==> config.mk <==
export PLATFORM = asap7
export DESIGN_NAME = reset_sequencer
export DESIGN_NICKNAME = d
export VERILOG_FILES = /design/src/rtl/rst_seq_pkg.sv /design/src/rtl/btn_debounce.sv /design/src/rtl/reset_sequencer.sv
export SDC_FILE = /design/constraint.sdc
export NUM_CORES = 1
export LEC_CHECK = 0
export BUFFER_PORTS_ARGS = -buffer_cell BUFx2_ASAP7_75t_R
export CAP_MARGIN = 20
export CORE_MARGIN = 1
export CORE_UTILIZATION = 30
export CORNER = BC
export DETAILED_ROUTE_END_ITERATION = 6
export REMOVE_ABC_BUFFERS = 1
export SLEW_MARGIN = 5
export SYNTH_ARGS = -nofsm -noshare
export SYNTH_HDL_FRONTEND = slang
export SYNTH_SLANG_ARGS = --single-unit
==> constraint.sdc <==
# times in ps, capacitances in fF
create_clock -name clk -period 280 [get_ports clk]
set_clock_uncertainty 15 [all_clocks]
set_input_delay 42 -clock clk [delete_from_list [all_inputs] [get_ports clk]]
set_output_delay 42 -clock clk [all_outputs]
set_load 2 [all_outputs]
==> src/rtl/rst_seq_pkg.sv <==
// rst_seq_pkg
// Shared definitions for the reset sequencer slice:
//   SeqState  - sequencer FSM state encoding (HOLD, STAGE, RUN)
//   RUN_CNT_W - width of the run-cycle counter exposed on run_cycles
//   satInc    - saturating increment used by the run-cycle counter
package rst_seq_pkg;

    typedef enum logic [1:0] {
        HOLD  = 2'd0,
        STAGE = 2'd1,
        RUN   = 2'd2
    } SeqState;

    localparam int RUN_CNT_W = 32;

    // Counting stops at all-ones so a long-running system never wraps back to
    // a small run count.
    function automatic logic [RUN_CNT_W-1:0] satInc(input logic [RUN_CNT_W-1:0] value);
        return (value == '1) ? value : value + RUN_CNT_W'(1);
    endfunction

endpackage

==> src/rtl/btn_debounce.sv <==
// BtnDebounce (module btn_debounce)
// Brings an asynchronous push-button into the clk domain and qualifies it.
// Ports:
//   clk         - system clock
//   rst_n       - asynchronous active-low reset, clears synchronizer and counter
//   i_btn       - raw asynchronous active-high button
//   o_accepted  - high while the synchronized button has been high for at
//                 least DEBOUNCE consecutive cycles
module btn_debounce
    import rst_seq_pkg::*;
#(
    parameter int DEBOUNCE = 4
) (
    input  logic clk,
    input  logic rst_n,
    input  logic i_btn,
    output logic o_accepted
);

    localparam logic [7:0] CNT_LAST = 8'(DEBOUNCE - 1);

    logic       r_sync1;
    logic       r_sync2;
    logic [7:0] r_highCnt;
    logic       r_accepted;

    // Two-flop synchronizer followed by a run-length counter of high samples.
    // The counter parks at DEBOUNCE-1 once the button is accepted, and any low
    // synchronized sample drops both the count and the acceptance.
    always_ff @(posedge clk or negedge rst_n) begin
        if (!rst_n) begin
            r_sync1    <= 1'b0;
            r_sync2    <= 1'b0;
            r_highCnt  <= '0;
            r_accepted <= 1'b0;
        end else begin
            r_sync1 <= i_btn;
            r_sync2 <= r_sync1;
            if (!r_sync2) begin
                r_highCnt  <= '0;
                r_accepted <= 1'b0;
            end else if (r_highCnt == CNT_LAST) begin
                r_accepted <= 1'b1;
            end else begin
                r_highCnt  <= r_highCnt + 8'd1;
                r_accepted <= 1'b0;
            end
        end
    end

    assign o_accepted = r_accepted;

endmodule

==> src/rtl/reset_sequencer.sv <==
// ResetSequencer (module reset_sequencer)
// Holds a set of reset domains in reset after power-on or a debounced button
// press, then releases them one at a time in ascending order.
// Ports:
//   clk         - system clock
//   rst_n       - asynchronous active-low master reset
//   btn_rst     - asynchronous active-high button reset
//   rst_out     - active-high per-domain resets, bit 0 released first
//   all_ready   - registered, high while every rst_out bit is low
//   run_cycles  - cycles since all_ready rose, saturating
//   timeout     - sticky flag once run_cycles reaches TIMEOUT_CYCLES (0 = off)
module reset_sequencer
    import rst_seq_pkg::*;
#(
    parameter int          CHANNELS       = 3,
    parameter int          HOLD_CYCLES    = 25,
    parameter int          STAGE_GAP      = 4,
    parameter int          DEBOUNCE       = 4,
    parameter int unsigned TIMEOUT_CYCLES = 0
) (
    input  logic                 clk,
    input  logic                 rst_n,
    input  logic                 btn_rst,
    output logic [CHANNELS-1:0]  rst_out,
    output logic                 all_ready,
    output logic [RUN_CNT_W-1:0] run_cycles,
    output logic                 timeout
);

    localparam logic [15:0]          HOLD_LAST   = 16'(HOLD_CYCLES - 1);
    localparam logic [7:0]           GAP_LAST    = 8'(STAGE_GAP - 1);
    localparam logic [RUN_CNT_W-1:0] TIMEOUT_VAL = RUN_CNT_W'(TIMEOUT_CYCLES);

    SeqState              r_state;
    logic [15:0]          r_holdCnt;
    logic [7:0]           r_gapCnt;
    logic [CHANNELS-1:0]  r_rstOut;
    logic                 r_allReady;
    logic [RUN_CNT_W-1:0] r_runCycles;
    logic                 r_timeout;

    logic                 w_btnAccepted;
    logic [CHANNELS-1:0]  w_rstShift;
    logic [RUN_CNT_W-1:0] w_runNext;
    logic                 w_timeoutHit;

    btn_debounce #(
        .DEBOUNCE (DEBOUNCE)
    ) u_btnDebounce (
        .clk        (clk),
        .rst_n      (rst_n),
        .i_btn      (btn_rst),
        .o_accepted (w_btnAccepted)
    );

    // Releases always go lowest-still-held bit first, so shifting the reset
    // vector left with zero fill releases exactly the next domain.
    assign w_rstShift = r_rstOut << 1;
    assign w_runNext  = satInc(r_runCycles);

    // The flag fires on the edge that makes run_cycles equal the limit; a
    // button reset on that same edge clears run_cycles instead, so it must
    // not set the flag.
    assign w_timeoutHit = (TIMEOUT_CYCLES != 0) && r_allReady && !w_btnAccepted &&
                          (w_runNext == TIMEOUT_VAL);

    // Sequencer FSM. A debounced button press overrides every state and
    // restarts the hold; the hold counter only runs once the press is gone.
    // all_ready follows rst_out by one cycle, and run_cycles starts at 0 on
    // the cycle all_ready rises. The timeout flag survives button resets.
    always_ff @(posedge clk or negedge rst_n) begin
        if (!rst_n) begin
            r_state     <= HOLD;
            r_holdCnt   <= '0;
            r_gapCnt    <= '0;
            r_rstOut    <= '1;
            r_allReady  <= 1'b0;
            r_runCycles <= '0;
            r_timeout   <= 1'b0;
        end else begin
            if (w_timeoutHit) begin
                r_timeout <= 1'b1;
            end
            if (w_btnAccepted) begin
                r_state     <= HOLD;
                r_holdCnt   <= '0;
                r_gapCnt    <= '0;
                r_rstOut    <= '1;
                r_allReady  <= 1'b0;
                r_runCycles <= '0;
            end else begin
                r_allReady  <= (r_rstOut == '0);
                r_runCycles <= r_allReady ? w_runNext : '0;
                case (r_state)
                    HOLD: begin
                        if (r_holdCnt == HOLD_LAST) begin
                            r_state   <= STAGE;
                            r_holdCnt <= '0;
                            r_gapCnt  <= '0;
                            r_rstOut  <= w_rstShift;
                        end else begin
                            r_holdCnt <= r_holdCnt + 16'd1;
                        end
                    end
                    STAGE: begin
                        if (r_rstOut == '0) begin
                            r_state <= RUN;
                        end else if (r_gapCnt == GAP_LAST) begin
                            r_gapCnt <= '0;
                            r_rstOut <= w_rstShift;
                            if (w_rstShift == '0) begin
                                r_state <= RUN;
                            end
                        end else begin
                            r_gapCnt <= r_gapCnt + 8'd1;
                        end
                    end
                    RUN: begin
                        r_state <= RUN;
                    end
                    default: begin
                        r_state <= HOLD;
                    end
                endcase
            end
        end
    end

    assign rst_out    = r_rstOut;
    assign all_ready  = r_allReady;
    assign run_cycles = r_runCycles;
    assign timeout    = r_timeout;

endmodule
==> results of run 1 <==
-- cells by family (layout without fill, tap and decap cells) --
group                  count (synthesis)  after routing  synth area share, %
flip-flops                            73             73                 47.2
XOR/XNOR                               7              7                 1.91
buffers and inverters                 70            117                 6.47
AO/OA/AOI/OAI                         75             75                 14.7
other                                  2             74                0.149
AND/OR/NAND/NOR                      175            175                 29.5
-- cell usage in the layout (no fill, tap or decap), types with 7 or more instances in the layout --
cell          n
OA211x2      15
BUFx2        45
AND4x1       14
OR2x2        15
BUFx4         9
AND2x2       12
OA21x2        9
XOR2x2        7
NOR3x1       12
BUFx3         7
OR4x1        14
AND3x1       31
INVx1        51
NAND2x1      22
AOI21x1      13
DFFASRHQNx1  73
NOR2x1       13
AO21x1       20
OR3x1        24
OR5x1         7
OAI21x1      10
TIEHIx1      73
-- power by group --
part	internal [mW]	switching, mW
Sequential	0.310	0.0587
Clock	0.156	0.135
Combinational	0.150	0.191
Total	0.616	0.385
-- sequential cells by signal (all words and copies together) (netlist names) --
name                      cells
run_cycles                   32
r_holdCnt                    16
r_gapCnt                      8
u_btnDebounce.r_highCnt       8
rst_out                       3
r_state                       2
all_ready                     1
u_btnDebounce.o_accepted      1
u_btnDebounce.r_sync1         1
u_btnDebounce.r_sync2         1
-- final cells by class --
cell class,count,area [sq um],area share [%]
multi-input cells,257,27.1,39.3
flip-flops and latches,73,27.7,40.2
clock inverters,1,0.0729,0.106
tie cells,74,3.24,4.70
repair buffers,50,3.82,5.55
well taps,102,2.97,4.32
clock buffers,15,1.78,2.58
inverters,51,2.23,3.24
-- critical path: cells and delay by family, from the launching register on --
kind | cells | cell delay (ps)
buffers and inverters | 1 | 25
DFF | 1 | 52
and+or+nand+nor | 5 | 163
-- path summary, 6_finish.rpt --
| check | cells after the start | start | endpoint | slack [ps] |
|---|---|---|---|---|
| max | 6 | run_cycles[25]$_DFFE_PN0P_ | run_cycles[18]$_DFFE_PN0P_ | 2 |
| min | 2 | rst_n | run_cycles[6]$_DFFE_PN0P_ | 9 |
| max reg2reg | 6 | run_cycles[25]$_DFFE_PN0P_ | run_cycles[18]$_DFFE_PN0P_ | 2 |
| min reg2reg | 1 | u_btnDebounce.r_sync1$_DFF_PN0_ | u_btnDebounce.r_sync2$_DFF_PN0_ | 15 |
| max in group asynchronous | 3 | rst_n | r_holdCnt[5]$_DFFE_PN0P_ | 169 |
| min in group clk | 4 | btn_rst | u_btnDebounce.r_sync1$_DFF_PN0_ | 13 |
-- metal layers --
layer	GRT usage (%)	vias up	part of all wire (%)
M2	12.7	2354	41
M4	1.57	41	7.0
M6	0	0	0
M3	10.5	200	49
M1	-	1555	-
M7	0	-	0
M5	1.71	0	2.9
-- stage by stage --
step           utilization (%)  cells
6_report                  35.9    623
5_1_grt                   35.9    623
4_1_cts                   35.9    623
3_5_place_dp              34.8    603
3_3_place_gp              34.8    603
2_1_floorplan                -    455
-- timing repair --
| item | in CTS | in global routing |
|---|---|---|
| resized for setup | 0 | 0 |
| hold buffers | 4 | 0 |
| endpoints found under the hold margin | 9 | 0 |
==> flow_metrics.py, run 1 <==
metrics = {
    "place": {
        "place.gp.congestion": 0.584,
        "dp_hpwl_microns": 818,
        "port_buffers": 38,
        "placed_cell_area_sq_um": 66.7,
        "dp_slack_ps": 8.37,
    },
    "worst_hold_path": {
        "min_path_type": "in -> async",
    },
    "sta": {
        "setup_viol": 0,
        "fin_setup_tns_ps": 0,
        "period_share_pct": 99.3,
        "setup_slack_ps": 1.93,
        "min_period_ps": 278,
        "fmax_mhz": 3600,
        "hold_viol": 0,
        "relSlewSlack_pct": 61.3,
        "tightest_slew_ps": 124,
        "rsz0062_at_grt": "no",
        "maxSlewViolCount": 0,
        "worst_hold_slack_ps": 9.45,
    },
    "outcome": {
        "status": "finished, final reports clean",
    },
    "yosys": {
        "async_reset_ff_share_pct": 100,
        "ys_seq_area_share_pct": 47.2,
        "synth.distinct_cells": 30,
        "syn_inst": 402,
        "synth.top_cell.area_share_pct": 47.2,
        "synth-seq-cells": 73,
        "synth.area.top_cells": "DFFASRHQNx1 (47%), AND3x1 (4.6%), INVx1 (3.8%)",
        "yosys-top-cells-count": "DFFASRHQNx1 (73), INVx1 (51), AND3x1 (31), OR3x1 (24), NAND2x1 (22)",
        "syn_avg_cell_area_sq_um": 0.146,
        "synth.yosys.warnings": 1,
        "synth_top_area_cell": "DFFASRHQNx1",
        "yosysMostFrequentCell": "DFFASRHQNx1",
        "netlist_area_sq_um": 58.6,
        "synth-main-ff-cell": "DFFASRHQNx1",
    },
    "clock_network": {
        "cts_setup_buffers": 0,
        "clock_latency_ps": 48,
        "clkTransAtPathRegs_ps": 17,
        "cts.sinks": 73,
        "clockBufferDepth": 2,
        "cts_max_level": 3,
        "cts_tree": "done",
        "cts_inserted_buffers": 9,
        "clockRootBuffer": "BUFx4",
    },
    "route": {
        "wire_per_inst_microns": 1.80,
        "drt_iter0_markers": 89,
        "m4_length_microns": 78,
        "m2Wirelength_microns": 459,
        "dr.pass1.iters": 4,
        "vias": 4150,
        "drcViolationCount": 0,
        "ant_nets": 0,
        "viasPerCell": 6.66,
        "m3_length_microns": 549,
        "wirelength_microns": 1120,
    },
    "critical_path": {
        "path_cells": "OR4x1, OR5x1, OR5x1, BUFx3, NAND3x1, AND3x1",
        "arrival_ps": 296,
        "path_class": "reg -> reg",
        "cpMostUsedCell": "OR5x1",
        "start_kind": "register",
        "max_stage_delay_ps": 52,
        "crit_path_end_kind": "register",
        "crit_fanout": 19,
        "worstPathRequired_ps": 298,
        "worst_path_max_delay_cell": "DFFASRHQNx1",
    },
    "power_and_ir_drop": {
        "total_power_mw": 1.00,
        "p_leak_nw": 31.5,
        "peakVddDrop_v": 0.00347,
        "power-per-cell-area_nw_per_um2": 14500,
    },
    "floorplan": {
        "rows": 51,
        "io_pins": 40,
        "die_h_microns": 16.0,
        "start_util_pct": 30.6,
        "coreArea_sq_um": 192,
        "die-area_sq_um": 255,
        "die_w_microns": 16.0,
    },
    "global_routing": {
        "gr-total-overflow": 0,
        "grt_pass1_vias": 3815,
        "grt_max_degree": 34,
        "grt_pass1_wl_microns": 1840,
        "grtUsageTotal_pct": 5.41,
    },
    "run": {
        "maxCapViolations": 0,
    },
    "layout": {
        "area_delta_synth_final_pct": 17.5,
        "nNetsFinal": 519,
        "diodes": 0,
        "fillers": 928,
        "drive_above_1_share_pct": 24.4,
        "fin_area_sq_um": 68.9,
    },
}
Note: power is estimated with default switching activity, not from simulation.
==> inputs of run 2 (changes only) <==
ABC_AREA = 1   (was default)
CORE_UTILIZATION = 55   (was 30)
PLACE_DENSITY = 0.76   (was default)
==> run 2 against run 1 <==
Compared with the run above:
- the flow now finishes with violations (negative hold slack)
- flip-flop and latch count unchanged
- die area is 30% lower
- cell area up 17%
- cell count increased by 18%
- clock power decreased by 4%
- total power grew 15%
- first-iteration DRC count decreased by 46%
- routed wire length is 13% higher
- critical endpoint is now run_cycles[19]$_DFFE_PN0P_
- largest power group is now combinational cells
==> flow_metrics.py, run 2 <==
metrics = {
    "outcome": {
        "status": "finished, violations left",
        "violations": "negative hold slack",
    },
    "layout": {
        "layout_commonest_cell": "NOR2x1",
        "area_delta_synth_final_pct": 14.0,
        "diodes": 0,
        "drive_above_1_share_pct": 22.1,
        "largest_reg_flops": 32,
        "nNetsFinal": 650,
        "layout.cells.non_filler": 734,
        "mostFrequentLayoutCells": "NOR2x1 (85), INVx1 (80), DFFASRHQNx1 (73), TIEHIx1 (73), NAND2x1 (64)",
    },
    "global_routing": {
        "grt_pass1_vias": 4485,
        "grtUsageTotal_pct": 9.08,
        "gr-total-overflow": 0,
        "grt_pass1_wl_microns": 2100,
        "grt_max_degree": 35,
    },
    "yosys": {
        "ys_seq_area_share_pct": 39.1,
        "synth-seq-cells": 73,
        "synth-main-ff-cell": "DFFASRHQNx1",
        "syn_inst": 526,
        "synth_top_area_cell": "DFFASRHQNx1",
        "synth.yosys.warnings": 1,
        "yosys-top-cells-count": "NOR2x1 (85), INVx1 (80), DFFASRHQNx1 (73), NAND2x1 (64), OAI21x1 (37)",
        "synth.area.top_cells": "DFFASRHQNx1 (39%), NOR2x1 (11%), NAND2x1 (7.9%)",
        "async_reset_ff_share_pct": 100,
        "synth.top_cell.area_share_pct": 39.1,
        "yosysMostFrequentCell": "NOR2x1",
        "synth.distinct_cells": 37,
        "netlist_area_sq_um": 70.7,
        "syn_avg_cell_area_sq_um": 0.134,
    },
    "route": {
        "drcViolationCount": 0,
        "wire_per_inst_microns": 1.72,
        "viasPerCell": 6.34,
        "m3_length_microns": 658,
        "m4_length_microns": 90,
        "wirelength_microns": 1260,
        "vias": 4655,
        "ant_nets": 0,
        "dr.pass1.iters": 3,
        "m2Wirelength_microns": 482,
        "drt_iter0_markers": 48,
    },
    "sta": {
        "tightest_slew_ps": 102,
        "fmax_mhz": 4060,
        "rsz0062_at_grt": "no",
        "hold_viol": 2,
        "period_share_pct": 87.9,
        "min_period_ps": 246,
        "relSlewSlack_pct": 68.2,
        "maxSlewViolCount": 0,
        "worst_hold_slack_ps": -3.92,
        "fin_setup_tns_ps": 0,
        "setup_viol": 0,
    },
    "critical_path": {
        "worstPathRequired_ps": 307,
        "start_kind": "register",
        "path_class": "reg -> reg",
        "crit_path_end_kind": "register",
        "crit_fanout": 18,
        "arrival_ps": 273,
    },
    "floorplan": {
        "die_w_microns": 13.3,
        "start_util_pct": 56.6,
        "coreArea_sq_um": 125,
        "rows": 41,
        "die-area_sq_um": 178,
        "io_pins": 40,
        "die_h_microns": 13.3,
    },
    "clock_network": {
        "clockRootBuffer": "BUFx4",
        "cts_resized": 0,
        "clockBufferDepth": 2,
        "clock_latency_ps": 47,
        "cts_max_level": 3,
        "cts_tree": "done",
        "cts_setup_buffers": 0,
        "hold_buffers": 4,
        "cts_inserted_buffers": 9,
        "cts.sinks": 73,
        "clkTransAtPathRegs_ps": 17,
    },
    "place": {
        "dp_hpwl_microns": 968,
        "place.gp.congestion": 0.556,
        "port_buffers": 38,
        "dp.cells": 714,
    },
    "run": {
        "maxCapViolations": 0,
    },
    "power_and_ir_drop": {
        "power-per-cell-area_nw_per_um2": 14300,
        "peakVddDrop_v": 0.00728,
        "p_leak_nw": 37.9,
    },
    "worst_hold_path": {
        "min_path_type": "in -> async",
    },
}
-- run 2: changes by cell type in the layout (fill, tap and decap cells not counted), sizes merged, moves of 11 or more --
cell and change:
NOR2 +76, NAND2 +48, INV +35, OAI21 +27, OR3 -24, AND3 -15, OA211 -15, OR2 -15
XOR2 +15, AND2 +12, AND4 -12, AOI21 +11
-- run 2: path summary, 6_finish.rpt --
| path | slack (ps) | from | end | cells after the start |
|---|---|---|---|---|
| setup / recovery | 34 | run_cycles[0]$_DFFE_PN0P_ | run_cycles[19]$_DFFE_PN0P_ | 7 |
| hold / removal | -4 | rst_n | run_cycles[17]$_DFFE_PN0P_ | 2 |
| setup reg to reg | 34 | run_cycles[0]$_DFFE_PN0P_ | run_cycles[19]$_DFFE_PN0P_ | 7 |
| hold reg to reg | 16 | u_btnDebounce.r_sync1$_DFF_PN0_ | u_btnDebounce.r_sync2$_DFF_PN0_ | 1 |
| max in group asynchronous | 179 | rst_n | r_holdCnt[5]$_DFFE_PN0P_ | 3 |
| min in group clk | 13 | btn_rst | u_btnDebounce.r_sync1$_DFF_PN0_ | 4 |
-- run 2: metrics by stage --
step	worst slack [ps]	hold WS, ps	area (sq um)	util [%]	total power, mW
after floorplan	0.932	1.21	72.7	-	0.788
after detailed placement	40.5	16.4	78.5	62.9	0.877
after CTS	37.0	1.21	80.6	64.5	1.15
after global placement	45.0	16.0	78.5	62.9	0.869
after global routing	23.1	0.533	80.6	64.5	1.19
final	33.7	-3.92	80.6	64.5	1.15
-- run 2: report_power, final --
group	leakage [nW]	switching, mW	internal (mW)
registers	7.49	0.0652	0.322
logic	29.0	0.308	0.176
clock network	1.36	0.145	0.133
total	37.9	0.518	0.631
-- run 2: cells by family (layout without fill, tap and decap cells) --
kind of cell	Yosys count	count (layout)	share of synthesized area, %
DFF	73	73	39.1
and+or+nand+nor	231	231	32.3
xor gates and xnor gates	22	22	4.99
buffers and inverters	95	149	7.03
other	2	74	0.124
AOI/OAI and AO/OA	103	103	16.4
-- run 2: cell type report --
type	instances	area (sq um)
fill	671	44.4
multi-input combinational	356	38.0
sequential	73	27.7
inverter	84	3.83
timing repair buffer	49	3.73
tie	74	3.24
tap	82	2.39
clock buffer	13	1.47
clock inverter	3	0.277
-- run 2: metal layers --
layer | share of wire, % | global-route usage (%) | up-vias
M1 | - | - | 1821
M2 | 38 | 20.1 | 2602
M3 | 52 | 19.5 | 199
M4 | 7.1 | 1.90 | 33
M5 | 2.5 | 2.76 | 0
M6 | 0 | 0 | 0
M7 | 0 | 0 | -
-- run 2: worst max-delay path: stages (launching register included) --
cell and delay, ps:
DFFASRHQNx1 54, NOR2x2 25, NAND2x2 21, NOR3x2 22, NAND3x2 22, NOR2x2 31, INVx6 26, OAI21x1 12
